Note: the PDK is modified. The flow below ran on ASAP7 with modified .lib files, in which the cells' delays, pin capacitances and power were randomly rescaled. The results are therefore not those of the original ASAP7. The other PDK files (.lef, .gds, wire RC) are unchanged.

## config.mk

```make
export PLATFORM = asap7
export DESIGN_NAME = udp_cmd_parser
export DESIGN_NICKNAME = d
export VERILOG_FILES = /design/src/rtl/udp_cmd_pkg.sv /design/src/rtl/udp_cmd_word_buf.sv /design/src/rtl/udp_cmd_parser.sv
export SDC_FILE = /design/constraint.sdc
export NUM_CORES = 1
export LEC_CHECK = 0
export BC_NLDM_LIB_FILES = /design/modified/asap7sc7p5t_AO_RVT_FF_nldm_211120.lib /design/modified/asap7sc7p5t_INVBUF_RVT_FF_nldm_220122.lib /design/modified/asap7sc7p5t_OA_RVT_FF_nldm_211120.lib /design/modified/asap7sc7p5t_SIMPLE_RVT_FF_nldm_211120.lib /design/modified/asap7sc7p5t_SEQ_RVT_FF_nldm_220123.lib
export BUFFER_PORTS_ARGS = -buffer_cell BUFx3_ASAP7_75t_R
export CAP_MARGIN = 20
export CORE_UTILIZATION = 41
export CORNER = BC
export DETAILED_ROUTE_END_ITERATION = 7
export GPL_ROUTABILITY_DRIVEN = 0
export PLACE_DENSITY = 0.72
export SETUP_SLACK_MARGIN = 15.0
export SYNTH_ARGS = -nofsm -noshare
export SYNTH_HDL_FRONTEND = slang
export SYNTH_SLANG_ARGS = --single-unit
export TNS_END_PERCENT = 10
```

## constraint.sdc

```tcl
# times in ps, capacitances in fF
create_clock -name clk -period 730 [get_ports clk]
set_input_delay 36.5 -clock clk [delete_from_list [all_inputs] [get_ports clk]]
set_output_delay 36.5 -clock clk [all_outputs]
set_load 2 [all_outputs]
```

## src/rtl/udp_cmd_pkg.sv

```systemverilog
// ============================================================================
// Module : udp_cmd_pkg
// Brief  : Shared opcodes, header field positions and FSM states for the
//          UDP command parser.
// Rev    : 1.0
// ============================================================================
`default_nettype none

package udp_cmd_pkg;

    localparam logic [3:0]  OP_WRITE    = 4'd1;
    localparam logic [3:0]  OP_READ     = 4'd2;
    localparam int          HDR_OP_MSB  = 31;
    localparam int          HDR_OP_LSB  = 28;
    localparam logic [31:0] RD_ERR_DATA = 32'hDEAD_BEEF;

    typedef enum logic [2:0] {
        ST_IDLE    = 3'd0,
        ST_HDR     = 3'd1,
        ST_ADDR    = 3'd2,
        ST_WDATA   = 3'd3,
        ST_RD_REQ  = 3'd4,
        ST_RD_WAIT = 3'd5,
        ST_RESP    = 3'd6,
        ST_DROP    = 3'd7
    } state_t;

    function automatic logic [15:0] sat_inc16(input logic [15:0] v);
        return (v == 16'hFFFF) ? v : v + 16'd1;
    endfunction

endpackage

`default_nettype wire

```

## src/rtl/udp_cmd_word_buf.sv

```systemverilog
// ============================================================================
// Module : udp_cmd_word_buf
// Brief  : Single-outstanding pop from a latency-1 FIFO into a one-word buffer.
// Rev    : 1.0
// ============================================================================
`default_nettype none

module udp_cmd_word_buf #(
    parameter int WORD_W = 33
) (
    input  logic              clk,
    input  logic              rst,
    input  logic              i_want,
    input  logic              i_consume,
    input  logic              i_fifo_empty,
    input  logic [WORD_W-1:0] i_fifo_rd_data,
    output logic              o_fifo_rd_en,
    output logic [WORD_W-1:0] o_wbuf,
    output logic              o_wbuf_valid
);

    logic              r_pend;
    logic [WORD_W-1:0] r_wbuf;
    logic              r_wbuf_valid;

    assign o_fifo_rd_en = !i_fifo_empty && !r_pend && !r_wbuf_valid && i_want;
    assign o_wbuf       = r_wbuf;
    assign o_wbuf_valid = r_wbuf_valid;

    // FIFO data appears the cycle after the pop; capture it then.
    always_ff @(posedge clk or posedge rst) begin
        if (rst) begin
            r_pend       <= 1'b0;
            r_wbuf       <= '0;
            r_wbuf_valid <= 1'b0;
        end else begin
            r_pend <= o_fifo_rd_en;
            if (r_pend) begin
                r_wbuf       <= i_fifo_rd_data;
                r_wbuf_valid <= 1'b1;
            end else if (i_consume) begin
                r_wbuf_valid <= 1'b0;
            end
        end
    end

endmodule

`default_nettype wire

```

## src/rtl/udp_cmd_parser.sv

```systemverilog
// ============================================================================
// Module : udp_cmd_parser
// Brief  : Decodes command frames from udp_cmd_fifo into register-bus bursts
//          and streams read results back as response frames.
// Rev    : 1.0
// ============================================================================
`default_nettype none

module udp_cmd_parser
    import udp_cmd_pkg::*;
#(
    parameter int DATA_W     = 32,
    parameter int ADDR_W     = 32,
    parameter int LEN_W      = 16,
    parameter int MAX_LEN    = 256,
    parameter int ADDR_INC   = 1,
    parameter int RD_TIMEOUT = 255
) (
    input  logic              clk,
    input  logic              rst,
    output logic              fifo_rd_en,
    input  logic [DATA_W:0]   fifo_rd_data,
    input  logic              fifo_empty,
    output logic              bus_wr_en,
    output logic              bus_rd_en,
    output logic [ADDR_W-1:0] bus_addr,
    output logic [DATA_W-1:0] bus_wdata,
    input  logic              bus_ready,
    input  logic [DATA_W-1:0] bus_rdata,
    input  logic              bus_rvalid,
    output logic              resp_valid,
    output logic [DATA_W-1:0] resp_data,
    output logic              resp_last,
    input  logic              resp_ready,
    output logic [15:0]       err_cnt
);

    localparam int                IDX_W      = LEN_W + 1;
    localparam int                TMO_W      = $clog2(RD_TIMEOUT + 1);
    localparam logic [TMO_W-1:0]  c_TMO_LAST = TMO_W'(RD_TIMEOUT - 1);
    localparam logic [ADDR_W-1:0] c_ADDR_INC = ADDR_W'(ADDR_INC);
    localparam logic [IDX_W-1:0]  c_MAX_LEN  = IDX_W'(MAX_LEN);
    localparam logic [DATA_W-1:0] c_ERR_DATA = DATA_W'(RD_ERR_DATA);

    state_t             r_state;
    logic [DATA_W-1:0]  r_hdr;
    logic [3:0]         r_op;
    logic [LEN_W-1:0]   r_len;
    logic [IDX_W-1:0]   r_idx;
    logic [TMO_W-1:0]   r_tmo;
    logic [DATA_W-1:0]  r_rd_data;
    logic               r_hdr_sent;
    logic               r_bus_wr_en;
    logic               r_bus_rd_en;
    logic [ADDR_W-1:0]  r_bus_addr;
    logic [DATA_W-1:0]  r_bus_wdata;
    logic               r_resp_valid;
    logic [DATA_W-1:0]  r_resp_data;
    logic               r_resp_last;
    logic [15:0]        r_err_cnt;

    logic               w_want;
    logic               w_consume;
    logic [DATA_W:0]    w_wbuf;
    logic               w_wbuf_valid;
    logic               w_word_last;
    logic [DATA_W-1:0]  w_payload;
    logic [3:0]         w_opcode;
    logic [LEN_W-1:0]   w_len;
    logic               w_hdr_bad;
    logic [IDX_W-1:0]   w_last_idx;
    logic               w_at_last;
    logic [DATA_W-1:0]  w_rd_word;

    udp_cmd_word_buf #(
        .WORD_W (DATA_W + 1)
    ) u_word_buf (
        .clk            (clk),
        .rst            (rst),
        .i_want         (w_want),
        .i_consume      (w_consume),
        .i_fifo_empty   (fifo_empty),
        .i_fifo_rd_data (fifo_rd_data),
        .o_fifo_rd_en   (fifo_rd_en),
        .o_wbuf         (w_wbuf),
        .o_wbuf_valid   (w_wbuf_valid)
    );

    assign w_word_last = w_wbuf[DATA_W];
    assign w_payload   = w_wbuf[DATA_W-1:0];
    assign w_opcode    = w_payload[HDR_OP_MSB:HDR_OP_LSB];
    assign w_len       = w_payload[LEN_W-1:0];
    assign w_hdr_bad   = ((w_opcode != OP_WRITE) && (w_opcode != OP_READ)) ||
                         (w_len == '0) || ({1'b0, w_len} > c_MAX_LEN) || w_word_last;
    assign w_last_idx  = {1'b0, r_len} - IDX_W'(1);
    assign w_at_last   = (r_idx == w_last_idx);
    // rvalid wins over a coincident timeout.
    assign w_rd_word   = bus_rvalid ? bus_rdata : c_ERR_DATA;

    // No prefetch while a write is held, so a following frame is never pulled early.
    always_comb begin
        w_want = 1'b0;
        case (r_state)
            ST_HDR, ST_ADDR, ST_DROP: w_want = 1'b1;
            ST_WDATA:                 w_want = !r_bus_wr_en;
            default:                  w_want = 1'b0;
        endcase
        w_consume = w_want && w_wbuf_valid;
    end

    always_ff @(posedge clk or posedge rst) begin
        if (rst) begin
            r_state      <= ST_IDLE;
            r_hdr        <= '0;
            r_op         <= '0;
            r_len        <= '0;
            r_idx        <= '0;
            r_tmo        <= '0;
            r_rd_data    <= '0;
            r_hdr_sent   <= 1'b0;
            r_bus_wr_en  <= 1'b0;
            r_bus_rd_en  <= 1'b0;
            r_bus_addr   <= '0;
            r_bus_wdata  <= '0;
            r_resp_valid <= 1'b0;
            r_resp_data  <= '0;
            r_resp_last  <= 1'b0;
            r_err_cnt    <= '0;
        end else begin
            case (r_state)
                ST_IDLE: begin
                    if (!fifo_empty) r_state <= ST_HDR;
                end
                ST_HDR: begin
                    if (w_wbuf_valid) begin
                        r_hdr <= w_payload;
                        r_op  <= w_opcode;
                        r_len <= w_len;
                        if (w_hdr_bad) begin
                            r_err_cnt <= sat_inc16(r_err_cnt);
                            r_state   <= w_word_last ? ST_IDLE : ST_DROP;
                        end else begin
                            r_state <= ST_ADDR;
                        end
                    end
                end
                ST_ADDR: begin
                    if (w_wbuf_valid) begin
                        r_bus_addr <= ADDR_W'(w_payload);
                        r_idx      <= '0;
                        r_hdr_sent <= 1'b0;
                        if ((r_op == OP_WRITE) == w_word_last) begin
                            r_err_cnt <= sat_inc16(r_err_cnt);
                            r_state   <= w_word_last ? ST_IDLE : ST_DROP;
                        end else if (r_op == OP_WRITE) begin
                            r_state <= ST_WDATA;
                        end else begin
                            r_bus_rd_en <= 1'b1;
                            r_state     <= ST_RD_REQ;
                        end
                    end
                end
                ST_WDATA: begin
                    if (r_bus_wr_en) begin
                        if (bus_ready) begin
                            r_bus_wr_en <= 1'b0;
                            r_bus_addr  <= r_bus_addr + c_ADDR_INC;
                            r_idx       <= r_idx + IDX_W'(1);
                            if (w_at_last) r_state <= ST_IDLE;
                        end
                    end else if (w_wbuf_valid) begin
                        // A misplaced or missing LAST aborts before this word is written.
                        if (w_word_last != w_at_last) begin
                            r_err_cnt <= sat_inc16(r_err_cnt);
                            r_state   <= w_word_last ? ST_IDLE : ST_DROP;
                        end else begin
                            r_bus_wr_en <= 1'b1;
                            r_bus_wdata <= w_payload;
                        end
                    end
                end
                ST_RD_REQ: begin
                    if (bus_ready) begin
                        r_bus_rd_en <= 1'b0;
                        r_bus_addr  <= r_bus_addr + c_ADDR_INC;
                        r_tmo       <= '0;
                        r_state     <= ST_RD_WAIT;
                    end
                end
                ST_RD_WAIT: begin
                    if (bus_rvalid || (r_tmo == c_TMO_LAST)) begin
                        if (!bus_rvalid) r_err_cnt <= sat_inc16(r_err_cnt);
                        r_rd_data    <= w_rd_word;
                        r_resp_valid <= 1'b1;
                        r_state      <= ST_RESP;
                        if (!r_hdr_sent) begin
                            r_resp_data <= r_hdr;
                            r_resp_last <= 1'b0;
                        end else begin
                            r_resp_data <= w_rd_word;
                            r_resp_last <= w_at_last;
                        end
                    end else begin
                        r_tmo <= r_tmo + TMO_W'(1);
                    end
                end
                ST_RESP: begin
                    if (r_resp_valid && resp_ready) begin
                        if (!r_hdr_sent) begin
                            r_hdr_sent  <= 1'b1;
                            r_resp_data <= r_rd_data;
                            r_resp_last <= w_at_last;
                        end else begin
                            r_resp_valid <= 1'b0;
                            r_resp_last  <= 1'b0;
                            r_idx        <= r_idx + IDX_W'(1);
                            if (w_at_last) begin
                                r_state <= ST_IDLE;
                            end else begin
                                r_bus_rd_en <= 1'b1;
                                r_state     <= ST_RD_REQ;
                            end
                        end
                    end
                end
                ST_DROP: begin
                    if (w_wbuf_valid && w_word_last) r_state <= ST_IDLE;
                end
                default: r_state <= ST_IDLE;
            endcase
        end
    end

    assign bus_wr_en  = r_bus_wr_en;
    assign bus_rd_en  = r_bus_rd_en;
    assign bus_addr   = r_bus_addr;
    assign bus_wdata  = r_bus_wdata;
    assign resp_valid = r_resp_valid;
    assign resp_data  = r_resp_data;
    assign resp_last  = r_resp_last;
    assign err_cnt    = r_err_cnt;

endmodule

`default_nettype wire

```

## asap7_excerpts/config.mk

```make
# From asap7/config.mk (excerpt)
# A value set with ?= is a default, which the design's own settings replace.
export DONT_USE_CELLS          = *x1p*_ASAP7* *xp*_ASAP7*
export DONT_USE_CELLS          += SDF* ICG*
export MIN_ROUTING_LAYER       ?= M2
export MIN_CLK_ROUTING_LAYER   ?= M4
export MAX_ROUTING_LAYER       ?= M7
```

## asap7_excerpts/tech.lef

```lef
# From asap7/lef/asap7_tech_1x_201209.lef (excerpt)
LAYER M1
  TYPE ROUTING ;
  DIRECTION VERTICAL ;
  PITCH 0.036 ;
  WIDTH 0.018 ;
END M1
LAYER M2
  TYPE ROUTING ;
  DIRECTION HORIZONTAL ;
  WIDTH 0.018 ;
  PITCH 0.045 0.036 ;
END M2
LAYER M3
  TYPE ROUTING ;
  DIRECTION VERTICAL ;
  PITCH 0.036 ;
  WIDTH 0.018 ;
END M3
LAYER M4
  TYPE ROUTING ;
  DIRECTION HORIZONTAL ;
  PITCH 0.048 ;
  WIDTH 0.024 ;
END M4
LAYER M5
  TYPE ROUTING ;
  DIRECTION VERTICAL ;
  PITCH 0.048 ;
  WIDTH 0.024 ;
END M5
LAYER M6
  TYPE ROUTING ;
  DIRECTION HORIZONTAL ;
  PITCH 0.064 ;
  WIDTH 0.032 ;
END M6
LAYER M7
  TYPE ROUTING ;
  DIRECTION VERTICAL ;
  PITCH 0.064 ;
  WIDTH 0.032 ;
  TYPE ROUTING ;
  DIRECTION VERTICAL ;
END M7
# From asap7/lef/asap7sc7p5t_28_R_1x_220121a.lef (excerpt)
SITE asap7sc7p5t
  CLASS CORE ;
  SIZE 0.054 BY 0.270 ;
END asap7sc7p5t
```

## asap7_excerpts/setRC.tcl

```tcl
# From asap7/setRC.tcl (excerpt)
# kohm/um and fF/um, for estimates until the routed wires are extracted.
set_layer_rc -layer M2 -resistance 4.62311E-02 -capacitance 1.84542E-01
set_layer_rc -layer M3 -resistance 3.63251E-02 -capacitance 1.53955E-01
set_layer_rc -layer M4 -resistance 2.03083E-02 -capacitance 1.89434E-01
set_layer_rc -layer M5 -resistance 1.93005E-02 -capacitance 1.71593E-01
set_layer_rc -layer M6 -resistance 1.18619E-02 -capacitance 1.76146E-01
set_layer_rc -layer M7 -resistance 1.25311E-02 -capacitance 1.47030E-01
set_wire_rc -signal -resistance 3.23151E-02 -capacitance 1.73323E-01
set_wire_rc -clock -resistance 5.13971E-02 -capacitance 1.44549E-01
```

## asap7_excerpts/modified/cells.lib

```liberty
/* Modified .lib (not the original ASAP7 values) */
/* An excerpt, not the whole library; the values are the modified ones that the flow read. It holds,
   for a selection of cell families, the type with the most instances after synthesis of run 1. Some
   cells of the worst setup path after layout of run 1 are included. Some of that path's arcs have
   their delay table, with only the index points near the path's slews and loads. The other tables
   are samples, cut to their first index points. Units and nominal conditions, the same in each
   file, are given once. Other cells, attributes and tables are omitted. */
/* /design/modified/asap7sc7p5t_AO_RVT_FF_nldm_211120.lib (modified) */
library (asap7sc7p5t_AO_RVT_FF_nldm_211120) {
  delay_model : table_lookup;
  capacitive_load_unit (1,ff);
  leakage_power_unit : "1pW";
  time_unit : "1ps";
  voltage_unit : "1V";
  input_threshold_pct_fall : 50;
  input_threshold_pct_rise : 50;
  nom_voltage : 0.77;
  output_threshold_pct_fall : 50;
  output_threshold_pct_rise : 50;
  slew_lower_threshold_pct_fall : 10;
  slew_lower_threshold_pct_rise : 10;
  slew_upper_threshold_pct_fall : 90;
  slew_upper_threshold_pct_rise : 90;
  lu_table_template (delay_template_7x7_x1) {
    variable_1 : input_net_transition;
    variable_2 : total_output_net_capacitance;
  }
  cell (AO21x1_ASAP7_75t_R) {
    area : 0.08748;
    leakage_power () {
      value : 39.3672;
    }
    pin (Y) {
      direction : output;
      function : "(A1 * A2) + (B)";
      timing () {
        related_pin : "A1";
        timing_sense : positive_unate;
        timing_type : combinational;
        cell_rise (delay_template_7x7_x1) {
          index_1 ("5, 10, 20");
          index_2 ("0.72, 1.44");
          values ( \
            "16.6124, 19.6771", \
            "17.7953, 20.8649", \
            "19.7537, 22.8795" \
          );
        }
      }
    }
    pin (A1) {
      direction : input;
      capacitance : 0.452606;
    }
    pin (A2) {
      direction : input;
      capacitance : 0.462946;
    }
    pin (B) {
      direction : input;
      capacitance : 0.463158;
    }
  }
}
/* /design/modified/asap7sc7p5t_INVBUF_RVT_FF_nldm_220122.lib (modified) */
library (asap7sc7p5t_INVBUF_RVT_FF_nldm_211120) {
  lu_table_template (delay_template_7x7_x1) {
    variable_1 : input_net_transition;
    variable_2 : total_output_net_capacitance;
  }
  cell (BUFx2_ASAP7_75t_R) {
    area : 0.0729;
    leakage_power () {
      value : 76.5412;
    }
    pin (Y) {
      direction : output;
      function : "A";
      timing () {
        related_pin : "A";
        timing_sense : positive_unate;
        timing_type : combinational;
        cell_rise (delay_template_7x7_x1) {
          index_1 ("5, 10, 20");
          index_2 ("1.44, 2.88");
          values ( \
            "16.2979, 19.2352", \
            "18.2563, 21.186", \
            "21.7268, 24.6383" \
          );
        }
      }
    }
    pin (A) {
      direction : input;
      capacitance : 0.403929;
    }
  }
  cell (INVx1_ASAP7_75t_R) {
    area : 0.04374;
    leakage_power () {
      value : 22.5052;
    }
    pin (Y) {
      direction : output;
      function : "!A";
      timing () {
        related_pin : "A";
        timing_sense : negative_unate;
        timing_type : combinational;
        cell_fall (delay_template_7x7_x1) {
          index_1 ("80, 160");
          index_2 ("2.88, 5.76");
          values ( \
            "23.5406, 34.9144", \
            "30.0496, 44.9268" \
          );
        }
      }
    }
    pin (A) {
      direction : input;
      capacitance : 0.485438;
    }
  }
}
/* /design/modified/asap7sc7p5t_OA_RVT_FF_nldm_211120.lib (modified) */
library (asap7sc7p5t_OA_RVT_FF_nldm_211120) {
  lu_table_template (delay_template_7x7_x1) {
    variable_1 : input_net_transition;
    variable_2 : total_output_net_capacitance;
  }
  power_lut_template (power_template_7x7_x1) {
    variable_1 : input_transition_time;
    variable_2 : total_output_net_capacitance;
  }
  cell (OA21x2_ASAP7_75t_R) {
    area : 0.10206;
    leakage_power () {
      value : 80.5072;
    }
    pin (Y) {
      direction : output;
      function : "(A1 * B) + (A2 * B)";
      timing () {
        related_pin : "A1";
        timing_sense : positive_unate;
        timing_type : combinational;
        cell_rise (delay_template_7x7_x1) {
          index_1 ("5, 10, 20");
          index_2 ("1.44, 2.88");
          values ( \
            "18.9361, 22", \
            "20.7055, 23.7701", \
            "24.0979, 27.1309" \
          );
        }
      }
      internal_power () {
        related_pin : "B";
        when : "(!A1 * A2)";
        rise_power (power_template_7x7_x1) {
          index_1 ("5, 10");
          index_2 ("1.44, 2.88, 5.76");
          values ( \
            "0.229944, 0.240585, 0.252443", \
            "0.223696, 0.233631, 0.246119" \
          );
        }
      }
    }
    pin (A1) {
      direction : input;
      capacitance : 0.556521;
    }
    pin (A2) {
      direction : input;
      capacitance : 0.583641;
    }
    pin (B) {
      direction : input;
      capacitance : 0.572689;
    }
  }
}
/* /design/modified/asap7sc7p5t_SIMPLE_RVT_FF_nldm_211120.lib (modified) */
library (asap7sc7p5t_SIMPLE_RVT_FF_nldm_250407) {
  lu_table_template (delay_template_7x7) {
    variable_1 : input_net_transition;
    variable_2 : total_output_net_capacitance;
  }
  power_lut_template (power_template_7x7) {
    variable_1 : input_transition_time;
    variable_2 : total_output_net_capacitance;
  }
  cell (AND2x2_ASAP7_75t_R) {
    area : 0.08748;
    pin (Y) {
      direction : output;
      function : "(A * B)";
      timing () {
        related_pin : "B";
        timing_sense : positive_unate;
        timing_type : combinational;
        cell_fall (delay_template_7x7) {
          index_1 ("160, 320");
          index_2 ("1.44, 2.88");
          values ( \
            "53.3793, 57.1982", \
            "72.4883, 76.7201" \
          );
        }
      }
    }
    pin (A) {
      direction : input;
      capacitance : 0.571182;
    }
    pin (B) {
      direction : input;
      capacitance : 0.582781;
    }
  }
  cell (AND3x1_ASAP7_75t_R) {
    area : 0.08748;
    cell_leakage_power : 39.3342;
    leakage_power () {
      value : 39.3342;
    }
    pin (Y) {
      direction : output;
      function : "(A * B * C)";
    }
    pin (A) {
      direction : input;
      capacitance : 0.659855;
    }
    pin (B) {
      direction : input;
      capacitance : 0.618571;
    }
    pin (C) {
      direction : input;
      capacitance : 0.651871;
    }
  }
  cell (MAJx2_ASAP7_75t_R) {
    area : 0.13122;
    cell_leakage_power : 63.5438;
    leakage_power () {
      value : 63.5438;
    }
    pin (Y) {
      direction : output;
      function : "(A * B) + (A * C) + (B * C)";
      timing () {
        related_pin : "A";
        timing_sense : positive_unate;
        timing_type : combinational;
        cell_rise (delay_template_7x7) {
          index_1 ("5, 10, 20");
          index_2 ("1.44, 2.88, 5.76");
          values ( \
            "20.095, 23.2039, 28.5224", \
            "21.8414, 24.9456, 30.2512", \
            "25.2962, 28.3912, 33.6844" \
          );
        }
      }
    }
    pin (A) {
      direction : input;
      capacitance : 0.508269;
    }
    pin (B) {
      direction : input;
      capacitance : 0.963039;
    }
    pin (C) {
      direction : input;
      capacitance : 0.829336;
    }
  }
  cell (NAND2x1_ASAP7_75t_R) {
    area : 0.08748;
    cell_leakage_power : 37.2416;
    leakage_power () {
      value : 37.2416;
    }
    pin (Y) {
      direction : output;
      function : "(!A) + (!B)";
      timing () {
        related_pin : "A";
        timing_sense : negative_unate;
        timing_type : combinational;
        cell_rise (delay_template_7x7) {
          index_1 ("5, 10, 20");
          index_2 ("0.72, 1.44");
          values ( \
            "11.3998, 14.3431", \
            "13.8092, 16.7701", \
            "18.0726, 21.5956" \
          );
        }
      }
      internal_power () {
        related_pin : "B";
        rise_power (power_template_7x7) {
          index_1 ("5, 10");
          index_2 ("0.72, 1.44");
          values ( \
            "0.31079, 0.339794", \
            "0.283459, 0.308623" \
          );
        }
      }
    }
    pin (A) {
      direction : input;
      capacitance : 0.873974;
    }
    pin (B) {
      direction : input;
      capacitance : 0.875246;
    }
  }
  cell (NOR2x1_ASAP7_75t_R) {
    area : 0.08748;
    cell_leakage_power : 24.7714;
    leakage_power () {
      value : 24.7714;
    }
    pin (Y) {
      direction : output;
      function : "(!A * !B)";
      timing () {
        related_pin : "A";
        timing_sense : negative_unate;
        timing_type : combinational;
        cell_rise (delay_template_7x7) {
          index_1 ("5, 10");
          index_2 ("0.72, 1.44");
          values ( \
            "9.67885, 12.3736", \
            "11.4174, 14.1981" \
          );
        }
      }
    }
    pin (A) {
      direction : input;
      capacitance : 0.893341;
    }
    pin (B) {
      direction : input;
      capacitance : 0.905436;
    }
  }
  cell (OR3x1_ASAP7_75t_R) {
    area : 0.08748;
    cell_leakage_power : 40.0437;
    leakage_power () {
      value : 40.0437;
    }
    pin (Y) {
      direction : output;
      function : "(A) + (B) + (C)";
    }
    pin (A) {
      direction : input;
      capacitance : 0.549104;
    }
    pin (B) {
      direction : input;
      capacitance : 0.515077;
    }
    pin (C) {
      direction : input;
      capacitance : 0.542865;
    }
  }
  cell (OR4x1_ASAP7_75t_R) {
    area : 0.10206;
    pin (Y) {
      direction : output;
      function : "(A) + (B) + (C) + (D)";
      timing () {
        related_pin : "C";
        timing_sense : positive_unate;
        timing_type : combinational;
        cell_fall (delay_template_7x7) {
          index_1 ("10, 20");
          index_2 ("2.88, 5.76, 11.52");
          values ( \
            "38.1708, 47.2022, 63.3006", \
            "40.1815, 49.216, 65.3138" \
          );
        }
      }
      timing () {
        related_pin : "D";
        timing_sense : positive_unate;
        timing_type : combinational;
        cell_fall (delay_template_7x7) {
          index_1 ("20, 40");
          index_2 ("1.44, 2.88, 5.76");
          values ( \
            "34.9548, 40.3148, 49.3305", \
            "37.7339, 43.1712, 52.2639" \
          );
        }
      }
    }
    pin (A) {
      direction : input;
      capacitance : 0.551821;
    }
    pin (B) {
      direction : input;
      capacitance : 0.515462;
    }
    pin (C) {
      direction : input;
      capacitance : 0.514361;
    }
    pin (D) {
      direction : input;
      capacitance : 0.529572;
    }
  }
  cell (OR5x1_ASAP7_75t_R) {
    area : 0.11664;
    pin (Y) {
      direction : output;
      function : "(A) + (B) + (C) + (D) + (E)";
      timing () {
        related_pin : "E";
        timing_sense : positive_unate;
        timing_type : combinational;
        cell_fall (delay_template_7x7) {
          index_1 ("20, 40, 80");
          index_2 ("1.44, 2.88, 5.76");
          values ( \
            "42.1435, 48.0206, 57.6898", \
            "44.871, 50.7541, 60.4593", \
            "48.416, 54.4757, 64.3191" \
          );
        }
      }
    }
    pin (A) {
      direction : input;
      capacitance : 0.476566;
    }
    pin (B) {
      direction : input;
      capacitance : 0.438882;
    }
    pin (C) {
      direction : input;
      capacitance : 0.437198;
    }
    pin (D) {
      direction : input;
      capacitance : 0.437539;
    }
    pin (E) {
      direction : input;
      capacitance : 0.471785;
    }
  }
  cell (TIEHIx1_ASAP7_75t_R) {
    area : 0.04374;
    cell_leakage_power : 0.735119;
    leakage_power () {
      value : 0.735119;
    }
    pin (H) {
      direction : output;
      function : "1";
    }
  }
  cell (XNOR2x2_ASAP7_75t_R) {
    area : 0.16038;
    cell_leakage_power : 92.619;
    leakage_power () {
      value : 92.619;
    }
    pin (Y) {
      direction : output;
      function : "(A * B) + (!A * !B)";
    }
    pin (A) {
      direction : input;
      capacitance : 1.00648;
    }
    pin (B) {
      direction : input;
      capacitance : 0.943336;
    }
  }
  cell (XOR2x2_ASAP7_75t_R) {
    area : 0.16038;
    pin (Y) {
      direction : output;
      function : "(A * !B) + (!A * B)";
      timing () {
        related_pin : "B";
        timing_sense : non_unate;
        timing_type : combinational;
        cell_rise (delay_template_7x7) {
          index_1 ("5, 10, 20");
          index_2 ("1.44, 2.88");
          values ( \
            "34.2091, 37.9793", \
            "36.5646, 40.3456", \
            "40.8273, 44.605" \
          );
        }
      }
    }
    pin (A) {
      direction : input;
      capacitance : 0.926118;
    }
    pin (B) {
      direction : input;
      capacitance : 1.00602;
    }
  }
}
/* /design/modified/asap7sc7p5t_SEQ_RVT_FF_nldm_220123.lib (modified) */
library (asap7sc7p5t_SEQ_RVT_FF_nldm_220123) {
  lu_table_template (delay_template_7x7) {
    variable_1 : input_net_transition;
    variable_2 : total_output_net_capacitance;
  }
  power_lut_template (passive_power_template_7x1) {
    variable_1 : input_transition_time;
  }
  cell (DFFASRHQNx1_ASAP7_75t_R) {
    area : 0.37908;
    leakage_power () {
      value : 144.91;
    }
    pin (QN) {
      direction : output;
      function : "IQN";
      timing () {
        related_pin : "CLK";
        timing_sense : non_unate;
        timing_type : rising_edge;
        cell_rise (delay_template_7x7) {
          index_1 ("10, 20");
          index_2 ("5.76, 11.52, 23.04, 46.08");
          values ( \
            "77.0626, 99.1726, 140.334, 221.691", \
            "80.6949, 102.797, 143.959, 225.333" \
          );
        }
      }
    }
    pin (CLK) {
      direction : input;
      capacitance : 0.488057;
      internal_power () {
        when : "(!D * !RESETN * !SETN * !QN)";
        rise_power (passive_power_template_7x1) {
          index_1 ("5, 10");
          values ( \
            "0.34788, 0.342846" \
          );
        }
      }
    }
    pin (D) {
      direction : input;
      capacitance : 0.604726;
    }
    pin (RESETN) {
      direction : input;
      capacitance : 0.778822;
    }
    pin (SETN) {
      direction : input;
      capacitance : 1.12953;
    }
    ff (IQN,IQNN) {
      clear : "!SETN";
      clocked_on : "CLK";
      next_state : "!D";
      preset : "!RESETN";
    }
  }
}
```

(results with the modified .lib)
* The excerpt's cells in the synthesized netlist of run 1
** Cells by type
- DFFASRHQNx1 :: number 244, area 92.496 sq um
- INVx1 :: number 189, area 8.267 sq um
- OA21x2 :: number 104, area 10.614 sq um
- NAND2x1 :: number 103, area 9.010 sq um
- BUFx2 :: number 97, area 7.071 sq um
- AO21x1 :: number 67, area 5.861 sq um
- OR3x1 :: number 49, area 4.287 sq um
- AND3x1 :: number 45, area 3.937 sq um
- AND2x2 :: number 29, area 2.537 sq um
- NOR2x1 :: number 21, area 1.837 sq um
- XNOR2x2 :: number 18, area 2.887 sq um
- XOR2x2 :: number 18, area 2.887 sq um
- OR4x1 :: number 18, area 1.837 sq um
- OR5x1 :: number 9, area 1.050 sq um
- MAJx2 :: number 1, area 0.131 sq um
- TIEHIx1 :: number 1, area 0.044 sq um
- types not in the excerpt (23) :: number 293, area 36.873 sq um
- total :: number 1306, area 191.625 sq um

* Cell delays on the worst setup path of the routed design of run 1
Extracted parasitics: loads include the wires, and delays are computed at the effective capacitance, not at the whole load.
** Launch
- Path type :: flip-flop to flip-flop
- Clock arrival at the launching flip-flop :: 82.0 ps
** Arc by arc
- DFFASRHQNx1 :: arc CLK -> QN, edges rise -> rise, wire delay to the input 0.0 ps, slew at the input 15.2 ps, fanout 21, output load 14.60 fF, arc delay 111.5 ps
- INVx1 :: arc A -> Y, edges rise -> fall, wire delay to the input 1.4 ps, slew at the input 130.7 ps, fanout 7, output load 4.78 fF, arc delay 36.5 ps
- AND3x1 :: arc C -> Y, edges fall -> fall, wire delay to the input 0.2 ps, slew at the input 51.7 ps, fanout 36, output load 22.79 fF, arc delay 90.5 ps
- AND2x2 :: arc B -> Y, edges fall -> fall, wire delay to the input 0.6 ps, slew at the input 169.2 ps, fanout 3, output load 1.94 fF, arc delay 55.8 ps
- OR4x1 :: arc C -> Y, edges fall -> fall, wire delay to the input 0.1 ps, slew at the input 17.4 ps, fanout 4, output load 3.16 fF, arc delay 40.4 ps
- OR5x1 :: arc E -> Y, edges fall -> fall, wire delay to the input 0.3 ps, slew at the input 26.6 ps, fanout 5, output load 4.45 fF, arc delay 53.9 ps
- OR4x1 :: arc D -> Y, edges fall -> fall, wire delay to the input 0.7 ps, slew at the input 37.1 ps, fanout 6, output load 4.73 fF, arc delay 48.4 ps
- OR4x1 :: arc D -> Y, edges fall -> fall, wire delay to the input 0.4 ps, slew at the input 36.4 ps, fanout 2, output load 1.85 fF, arc delay 38.7 ps
- XOR2x2 :: arc B -> Y, edges fall -> rise, wire delay to the input 0.1 ps, slew at the input 19.2 ps, fanout 1, output load 0.72 fF, arc delay 38.6 ps
- AND2x2 :: arc B -> Y, edges rise -> rise, wire delay to the input 0.1 ps, slew at the input 10.1 ps, fanout 1, output load 0.69 fF, arc delay 19.6 ps
** At the end point
- Arrival time :: 619.7 ps
- Data required time :: 792.8 ps
- Setup slack :: 173.1 ps

(results with the modified .lib)
==> impl_results.md, run 1 <==
* Leak pwr at 82.08 nW
* Die Y at 23.62 um
* Clock Path Buffers at 3
* TritonCTS clock tree: built
* Setup TNS at 0 ps
* Slew of the pin with the lowest slew margin at 279.2 ps
* Top_reg_cell synth: DFFASRHQNx1
* DR vias at 14,559
* Reg2reg setup slack at 173 ps
* Worst r2r dst: r_idx[16]
* Final hold violations at 0
* Mean Syn Cell Area at 0.1467 um2
* Largest net degree at the start of global routing at 118
* Layout fillers at 2,327
* Most frequent cells in the layout: 244 x DFFASRHQNx1, 244 x TIEHIx1, 194 x BUFx3
* Area of the multi-input gates at 82.45 um2
* Req. time, crit path at 793 ps
* Setup Skew at 8.243 ps
* Fin area at 236.7 um2
* Placed insts at 1,796
* CP Capture Type: flop
* Startpoint Class: flop
* Outcome: completed
* Row count at 79
* Routed wl M3 at 2.260 mm
* Vias in the first global route at 13,105
* Final core occ at 51.50%
* Crit path time final at 556.9 ps
* Vias/cell at 7.240
* I/O Pins at 188
* Core ar. at 459.6 um2
* IO Port Bufs at 187
* Final nets at 1,912
* #FFs+latches synth at 244
* Sinks on Clock Net at 244
* Clock latency at the later pin of the worst-skew pair at 82 ps
* Gr ovfl total at 0
* Final worst-path cycle share at 76.28%
* Post-Synthesis Cell Area at 191.6 um2
* M2 wire length at 1.780 mm
* Root Buffer: BUFx8
* Dpl hpwl at 3.316 mm
* Reg clk slew, reported paths at 15 ps
* Reg2Reg Launch Point: r_state[2]
* Reg2Reg Depth at 9
* Register area share after synthesis at 48.27%
* Post-Route WL at 4.742 mm
* DRT iter0 DRCs at 391
* Total GRT Usage at 10.09%
* Final Max Slew Viols at 0
* TritonCTS Buffers at 18
* Die width at 23.62 um
* Pwr per Cell Area at 11,040 nW/um2
* Non-Filler Instances at 2,011
* F_max at 1796 MHz
* Share of layout cells above drive strength 1 at 34.92%
* Worst VDD drop at 4.004 mV
* N_diodes at 0
* Post-route ant nets at 0
* WL/cell at 2.358 um
* First-pass GRT wire length at 7.276 mm
* Gate Count Post-Synth at 1,306
* Netlist cell types at 39
* Worst EP arrival at 620 ps
* DR DRC count at 0
* Routed wl M4 at 576 um
* Crit path launch: r_state[2]
* Post-synthesis async set-or-reset flop share at 100.0%
* Initial core utilization at 41.70%
* Slew Limit Headroom at 12.74%
* Pre-antenna DRT Iters at 4
* Dpl cell area at 216.5 um2
* Reg area at 92.50 um2
* Count of final setup violators at 0
* CP max FO at 36
* Area Overhead vs Synth at 23.50%
* H-tree Lvls at 1
* Die Area at 557.8 um2
* Max cap viols at 0
* Warnings from Yosys at 1
* Class of the worst hold path: in2async
* Setup CP Type: reg2reg
* RSZ-0062 raised after global routing: no
-- where the power goes --
| part | internal [W] | switching, W | leakage (nW) | total, W |
|---|---|---|---|---|
| combinational | 0.000627 | 0.000553 | 54.9 | 0.00118 |
| clock | 0.000166 | 0.000185 | 5.45 | 0.000351 |
| sequential | 0.000847 | 0.000236 | 21.8 | 0.00108 |
| total | 0.00164 | 0.000974 | 82.1 | 0.00261 |
-- registers in the layout (all words and copies together), names as in the netlist, 3 cells and up --
signal / cells
bus_addr: 32
u_word_buf.o_wbuf: 33
r_idx: 17
r_state: 3
r_tmo: 8
resp_data: 32
r_hdr: 32
err_cnt: 16
bus_wdata: 32
r_rd_data: 32
-- cell families (layout without fill, tap and decap cells) --
logic type               count (synthesis)  after routing  synth area share (%)
AO/OA/AOI/OAI                          402            402                 24.04
XOR/XNOR                                43             43                 3.652
adder cells (fa/ha/maj)                  1              1               0.06848
buffers and inverters                  298            602                 8.689
flip-flops                             244            244                 48.27
other                                    1            244               0.02283
AND/OR/NAND/NOR                        317            317                 15.26
-- worst max-delay path, cell delays in order, from the launching register on --
cell and delay [ps]:
DFFASRHQNx1 112, INVx1 37, AND3x1 90, AND2x2 56
OR4x1 40, OR5x1 54, OR4x1 48, OR4x1 39
XOR2x2 39, AND2x2 20
-- stage by stage --
stage,total power (W),hold WS (ps),worst slack [ps]
3_3_place_gp,0.002200,48.96,189.2
3_5_place_dp,0.002222,44.49,180.1
2_1_floorplan,0.001973,36.68,269.4
5_1_grt,0.002710,0.1984,160.9
6_report,0.002614,0.3397,173.1
4_1_cts,0.002614,0.07855,179.1
-- repair_timing --
| action | 4_1_cts | 5_1_grt |
|---|---|---|
| gates resized for setup | 0 | 0 |
| setup buffers | 0 | 0 |
| hold buffers | 181 | 2 |
| hold endpoints to repair | 100 | 2 |
-- layout make-up --
| type | instances | area share (%) |
|---|---|---|
| repair buffers | 381 | 13.23 |
| well taps | 158 | 1.947 |
| clock inverters | 12 | 0.5360 |
| tie cells | 244 | 4.510 |
| clock buffers | 20 | 2.353 |
| flip-flops and latches | 244 | 39.08 |
| inverters | 189 | 3.505 |
| multi-input cells | 763 | 34.84 |
-- synthesized netlist by cell type (9+ instances only) --
master,number,area (um2)
OA21x2,104,10.61
AO22x1,28,3.674
AND2x2,29,2.537
XOR2x2,18,2.887
OAI21x1,31,3.616
OR4x1,18,1.837
AO221x1,34,4.957
OR3x1,49,4.287
OA211x2,45,5.249
BUFx2,97,7.071
INVx1,189,8.267
DFFASRHQNx1,244,92.50
OR2x2,14,1.225
XNOR2x2,18,2.887
AND3x1,45,3.937
NOR2x1,21,1.837
AOI22x1,30,4.374
AO21x1,67,5.861
AOI21x1,52,6.065
OR5x1,9,1.050
NAND2x1,103,9.010
AND4x1,18,1.837
-- how the worst max path moves through the flow --
| stage | to | depth (start not counted) | slack [ps] |
|---|---|---|---|
| finish | r_idx[16] | 9 | 173 |
| detailed placement | r_idx[16] | 9 | 180 |
| global placement | r_idx[16] | 9 | 189 |
| global route | r_idx[16] | 9 | 161 |
| floorplan | bus_addr[0] | 1 | 269 |
| CTS | r_idx[16] | 9 | 179 |
-- routing by layer --
layer / vias to the layer above / GRT usage (%)
M1: 5250 / -
M2: 8175 / 25.21
M3: 1017 / 19.81
M4: 115 / 2.939
M5: 2 / 1.631
M6: 0 / 0
M7: - / 0
Note: power is estimated with default switching activity, not from simulation.
==> run 2, diff against run 1 <==
--- a/config.mk
+++ b/config.mk
@@ -12,7 +12,7 @@
 export CORNER = BC
 export DETAILED_ROUTE_END_ITERATION = 7
 export GPL_ROUTABILITY_DRIVEN = 0
-export PLACE_DENSITY = 0.72
+export PLACE_DENSITY = 0.74
 export SETUP_SLACK_MARGIN = 15.0
 export SYNTH_ARGS = -nofsm -noshare
 export SYNTH_HDL_FRONTEND = slang
==> constraint.sdc (replaced) <==
# times in ps, capacitances in fF
create_clock -name clk -period 470 [get_ports clk]
set_input_delay 23.5 -clock clk [delete_from_list [all_inputs] [get_ports clk]]
set_output_delay 23.5 -clock clk [all_outputs]
set_load 2 [all_outputs]
(results with the modified .lib)
==> run 2 against run 1 <==
Against the previous run: utilization up 1.3 points; clock-buffer cell count grew 2; clock power rose by 60%; critical path type unchanged; first-iteration DRC count rose by 5.6%; die area unchanged; sequential cell count stayed put; wire length increased by 2.5%.
==> impl_results.md, run 2 (synthesized netlist as in run 1, its figures left out) <==
* Sinks on Clock Net at 244 (unchanged)
* Req. time, crit path at 528 ps (-264 ps)
* Gr ovfl total at 0 (unchanged)
* Setup CP Type: reg2reg
* Setup TNS at 0 ps (unchanged)
* I/O Pins at 188 (unchanged)
* Total GRT Usage at 10.23% (+0.14 points)
* Share of layout cells above drive strength 1 at 37.53% (+2.6 points)
* Clock share of power at 13.5% (about the same)
* N_diodes at 0 (unchanged)
* Final Max Slew Viols at 0 (unchanged)
* P_sw at 0.001543 W (+58%)
* Core ar. at 459.6 um2 (unchanged)
* Final worst-path cycle share at 93.99% (+18 points)
* Pre-antenna DRT Iters at 4 (unchanged)
* Crit path time final at 441.8 ps (-115.1 ps)
* First-pass GRT wire length at 7.363 mm (+1.2%)
* Sw Ratio at 37.19% (-0.055 points)
* Row count at 79 (unchanged)
* Layout fillers at 2,321 (-0.26%)
* Power Internal at 0.002605 W (+59%)
* DRT iter0 DRCs at 413 (+5.6%)
* Slew Limit Headroom at 33.84% (+21 points)
* Slowest cell delay on critical path at 64 ps (-47 ps)
* IO Port Bufs at 187 (unchanged)
* Post-Route WL at 4.860 mm (+2.5%)
* TritonCTS clock tree: built
* Worst VDD drop at 5.884 mV (+47%)
* Final core occ at 52.80% (+1.3 points)
* RSZ-0062 raised after global routing: no
* Combinational share of power at 47.2% (+2.1 points)
* Die width at 23.62 um (unchanged)
* Area Overhead vs Synth at 26.64%
* TritonCTS Buffers at 19 (+1)
* Reg2Reg Depth at 9 (unchanged)
* Critical Path Sink: bus_wdata[9]
* Vias/cell at 7.208 (-0.44%)
* Pwr per Cell Area at 17,090 nW/um2 (+55%)
* Initial core utilization at 41.70% (unchanged)
* Clock latency at the later pin of the worst-skew pair at 80 ps (-2 ps)
* Die Y at 23.62 um (unchanged)
* Reg2reg setup slack at 28 ps (-145 ps)
* Vias in the first global route at 13,233 (+0.98%)
* Worst EP arrival at 500 ps (-120 ps)
* Dpl hpwl at 3.377 mm (+1.8%)
* Final nets at 1,988 (+4.0%)
* CP max FO at 21 (-42%)
* Root Buffer: BUFx8
* Max cap viols at 0 (unchanged)
* DR vias at 15,043 (+3.3%)
* Startpoint Class: flop
* Sequential power share at 39.3% (-2.1 points)
* WL/cell at 2.329 um (-1.2%)
* DR DRC count at 0 (unchanged)
* Post-route ant nets at 0 (unchanged)
* Largest net degree at the start of global routing at 69 (-42%)
* Largest register FFs at 33 (unchanged)
* Class of the worst hold path: in2reg
* F_max at 2264 MHz (+26%)
* H-tree Lvls at 1 (unchanged)
* Setup Skew at 7.415 ps (-0.8279 ps)
* Most frequent cells in the layout: 244 x DFFASRHQNx1, 244 x TIEHIx1, 233 x BUFx3
* Slew of the pin with the lowest slew margin at 211.7 ps (-67.52 ps)
* Count of final setup violators at 0 (unchanged)
* Die Area at 557.8 um2 (unchanged)
* Final hold violations at 0 (unchanged)
* Crit-path cells: AND4x1, AND5x1, AND3x1, XOR2x2, AND5x2, XOR2x1, AND4x2, BUFx3, OA21x2
* Leak pwr at 85.77 nW (+4.5%)
* Crit path launch: r_hdr[7]
* Clock Path Buffers at 3 (unchanged)
* CP max stage cell: DFFASRHQNx1
* Reg clk slew, reported paths at 15 ps (about the same)
* Reg2Reg Launch Point: r_hdr[7]
* Worst r2r dst: bus_wdata[9]
* Outcome: completed
* CP Capture Type: flop
run 2: cell count changes in the layout (fill, tap and decap cells not counted), moves of 2 or more:
cell	before	now
BUFx12f	2	0
BUFx2	183	221
BUFx3	194	233
INVx3	5	2
run 2: critical path: cells and delay by family (launching register included):
kind	cells	cell delay (ps)
AOI/OAI and AO/OA	1	29
xor gates and xnor gates	2	73
DFF	1	64
and+or+nand+nor	5	210
buffers and inverters	1	37
run 2: repair_timing:
item	in CTS	in global routing
pin swaps	0	0
setup buffers	3	4
gates cloned	0	1
endpoints found under the setup margin	5	44
endpoints found under the hold margin	135	1
gates resized for setup	0	1
hold buffers	220	1
run 2: how the worst min path moves through the flow:
stage / start / to / slack (ps) / cells past startpoint
after detailed placement: rst / bus_addr[21] / 34 / 2
final: bus_rdata[19] / r_rd_data[19] / 3 / 6
after global placement: rst / bus_addr[21] / 34 / 2
after floorplan: bus_rdata[30] / r_rd_data[30] / 24 / 2
after CTS: fifo_rd_data[2] / u_word_buf.o_wbuf[2] / 0.03 / 5
after global routing: fifo_rd_data[28] / u_word_buf.o_wbuf[28] / 0.5 / 5
run 2: layout make-up:
class	count	area, um2	share of cell area, %
Clock buffer	22	6.007	2.475
Clock inverter	11	1.254	0.5167
Inverter	189	8.296	3.419
Multi-Input combinational cell	764	82.70	34.08
Sequential cell	244	92.50	38.12
Tap cell	158	4.607	1.899
Tie cell	244	10.67	4.398
Timing Repair Buffer	455	36.64	15.10
run 2: stage by stage:
stage | std cells | total power (W) | hold slack [ps] | setup WS (ps) | cell area [um2]
6_report | 2087 | 0.004148 | 2.762 | 28.24 | 242.7
5_1_grt | 2087 | 0.004290 | 0.4519 | 16.19 | 242.7
4_1_cts | 2081 | 0.004130 | 0.02751 | 15.85 | 242.0
3_5_place_dp | 1825 | 0.003475 | 33.89 | 12.93 | 218.4
3_3_place_gp | 1825 | 0.003445 | 33.71 | 18.01 | 218.4
2_1_floorplan | 1549 | 0.003064 | 23.68 | 22.36 | 202.3
run 2: per-layer routing:
metal	routed length, um	GRT usage (%)	vias to the layer above
M1	-	-	5405
M2	1843	26.00	8407
M3	2314	20.03	1111
M4	568	2.232	120
M5	133	1.983	0
M6	0	0	0
M7	0	0	-
run 2: power groups by stage:
stage / Sequential [W] / Clock (W) / Combinational [W]
2_1_floorplan: 0.00154 / 0 / 0.00153
3_3_place_gp: 0.00164 / 0 / 0.00180
3_5_place_dp: 0.00165 / 0 / 0.00183
4_1_cts: 0.00163 / 0.000566 / 0.00194
5_1_grt: 0.00165 / 0.000590 / 0.00205
6_report: 0.00163 / 0.000561 / 0.00196
==> run 3, diff against run 2 <==
--- a/config.mk
+++ b/config.mk
@@ -10,10 +10,12 @@
 export CAP_MARGIN = 20
 export CORE_UTILIZATION = 41
 export CORNER = BC
+export CTS_BUF_LIST = BUFx4_ASAP7_75t_R BUFx8_ASAP7_75t_R
 export DETAILED_ROUTE_END_ITERATION = 7
 export GPL_ROUTABILITY_DRIVEN = 0
 export PLACE_DENSITY = 0.74
 export SETUP_SLACK_MARGIN = 15.0
+export SKIP_CTS_REPAIR_TIMING = 1
 export SYNTH_ARGS = -nofsm -noshare
 export SYNTH_HDL_FRONTEND = slang
 export SYNTH_SLANG_ARGS = --single-unit
(results with the modified .lib)
==> run 3 against run 2 <==
Against the previous run: global-route usage shrank 0.34 points; sequential share of layout area is essentially flat; critical path depth is the same; via count is essentially flat; largest power group unchanged; cell area is essentially flat; worst setup slack lost 3.9 ps; register-to-register slack lost 4 ps.
==> impl_results.md, run 3 (synthesized netlist as in run 1, its figures left out) <==
* Initial core utilization at 41.70% (unchanged)
* Area Overhead vs Synth at 26.55% (about the same)
* Worst EP arrival at 502 ps (+2 ps)
* P_sw at 0.001525 W (-1.1%)
* Largest net degree at the start of global routing at 69 (unchanged)
* CP most frequent cell: AND4x2
* Total power at 0.004146 W (about the same)
* Core ar. at 459.6 um2 (unchanged)
* DRT iter0 DRCs at 442 (+7.0%)
* IO Port Bufs at 187 (unchanged)
* Reg clk slew, reported paths at 12 ps (-3 ps)
* Pre-antenna DRT Iters at 5 (+1)
* CP max FO at 21 (unchanged)
* Req. time, crit path at 526 ps (-2 ps)
* M2 wire length at 1.803 mm (-2.2%)
* Post-Route WL at 4.879 mm (+0.39%)
* Worst r2r dst: bus_wdata[9]
* Clock share of power at 13.8% (+0.3 points)
* Reg2Reg Launch Point: r_hdr[4]
* Pwr per Cell Area at 17,100 nW/um2 (about the same)
* I/O Pins at 188 (unchanged)
* CP Capture Type: flop
* Routed wl M3 at 2.302 mm (-0.52%)
* Clock latency at the later pin of the worst-skew pair at 76 ps (-4 ps)
* Routed wl M4 at 627 um (+10%)
* DR DRC count at 0 (unchanged)
* Pre-CTS setup slack at 12.93 ps (unchanged)
* Clock Path Buffers at 3 (unchanged)
* Row count at 79 (unchanged)
* Max cap viols at 0 (unchanged)
* Dpl cell area at 218.4 um2 (unchanged)
* Class of the worst hold path: in2reg
* Layout fillers at 2,366 (+1.9%)
* Setup Skew at 3.950 ps (-3.466 ps)
* Die Area at 557.8 um2 (unchanged)
* TritonCTS Buffers at 39 (+20)
* Outcome: completed
* Die Y at 23.62 um (unchanged)
* Crit-path cells: AND4x2, AND4x1, XNOR2x1, AND5x1, AND5x2, XOR2x1, AND4x2, BUFx3, OA21x2
* RSZ-0062 raised after global routing: no
* Vias in the first global route at 12,355 (-6.6%)
* Crit path launch: r_hdr[4]
* Slew of the pin with the lowest slew margin at 214.0 ps (+2.256 ps)
* Final hold violations at 0 (unchanged)
* Reg2reg setup slack at 24 ps (-4 ps)
* Slowest cell delay on critical path at 72 ps (+8 ps)
* Sinks on Clock Net at 244 (unchanged)
* Post-route ant nets at 0 (unchanged)
* Reg2Reg Depth at 9 (unchanged)
* Final worst-path cycle share at 94.83% (+0.84 points)
* Gr ovfl total at 0 (unchanged)
* Critical Path Sink: bus_wdata[9]
* Fin area at 242.5 um2 (about the same)
* Final Max Slew Viols at 0 (unchanged)
* TritonCTS clock tree: built
* Leak pwr at 85.10 nW (-0.78%)
* Setup TNS at 0 ps (unchanged)
* Largest register FFs at 33 (unchanged)
* Combinational share of power at 46.9% (-0.3 points)
* Dpl hpwl at 3.377 mm (unchanged)
* N_diodes at 0 (unchanged)
* Setup CP Type: reg2reg
* Die width at 23.62 um (unchanged)
* First-pass GRT wire length at 7.037 mm (-4.4%)
* WL/cell at 2.322 um (-0.28%)
* Sequential power share at 39.3% (about the same)
* Root Buffer: BUFx8
* DR vias at 15,034 (-0.060%)
* Count of final setup violators at 0 (unchanged)
* Startpoint Class: flop
* Worst VDD drop at 6.332 mV (+7.6%)
* Share of layout cells above drive strength 1 at 37.31% (-0.22 points)
* Most frequent cells in the layout: 244 x DFFASRHQNx1, 244 x TIEHIx1, 232 x BUFx3
* Final setup margin at 24.30 ps (-3.946 ps)
* F_max at 2244 MHz (-0.89%)
* Crit path time final at 445.7 ps (+3.946 ps)
* Vias/cell at 7.156 (-0.73%)
* Total GRT Usage at 9.893% (-0.34 points)
* Sw Ratio at 36.78% (-0.41 points)
* CP max stage cell: DFFASRHQNx1
* Final nets at 1,993 (+0.25%)
* H-tree Lvls at 2 (+1)
* Slew Limit Headroom at 33.13% (-0.70 points)
* Power Internal at 0.002621 W (+0.60%)
[run 3: critical path: cells and delay by family (launching register included)]
kind / cells / cell delay, ps
buf+inv: 1 / 37
compound gates: 1 / 29
simple gates: 5 / 217
xor+xnor: 2 / 61
flops: 1 / 72
[run 3: layout make-up]
class	count	area (um2)	area share, %
multi-input cells	764	82.71	34.11
repair buffers	440	35.53	14.65
clock inverters	21	1.021	0.4209
clock buffers	41	7.173	2.958
flip-flops and latches	244	92.50	38.14
tie cells	244	10.67	4.401
well taps	158	4.607	1.900
inverters	189	8.296	3.421
[run 3: worst min-delay path by stage]
stage | startpoint | endpoint | slack, ps | cells past startpoint
3_3_place_gp | rst | bus_addr[21] | 34 | 2
5_1_grt | bus_rdata[19] | r_rd_data[19] | 2 | 6
2_1_floorplan | bus_rdata[30] | r_rd_data[30] | 24 | 2
6_report | fifo_empty | u_word_buf.r_pend | 6 | 5
4_1_cts | rst | bus_addr[21] | -49 | 2
3_5_place_dp | rst | bus_addr[21] | 34 | 2
[run 3: per-stage QoR]
step | utilization, % | hold WS [ps] | std cells
CTS | 49.31 | -49.24 | 1887
global placement | 47.53 | 33.71 | 1825
global route | 52.77 | 2.364 | 2101
finish | 52.77 | 5.693 | 2101
detailed placement | 47.53 | 33.89 | 1825
floorplan | - | 23.68 | 1549
[run 3: layer usage]
metal	GRT usage [%]	vias to the layer above	part of all wire [%]
M1	-	5423	-
M2	24.96	8295	37
M3	18.50	1175	47
M4	2.731	141	13
M5	2.695	0	3.0
M6	0	0	0
M7	0	-	0
[run 3: power by group through the flow]
stage | Clock [W] | Sequential (W) | Combinational (W)
4_1_cts | 0.000577 | 0.00163 | 0.00183
6_report | 0.000571 | 0.00163 | 0.00195
2_1_floorplan | 0 | 0.00154 | 0.00153
3_3_place_gp | 0 | 0.00164 | 0.00180
3_5_place_dp | 0 | 0.00165 | 0.00183
5_1_grt | 0.000607 | 0.00165 | 0.00204
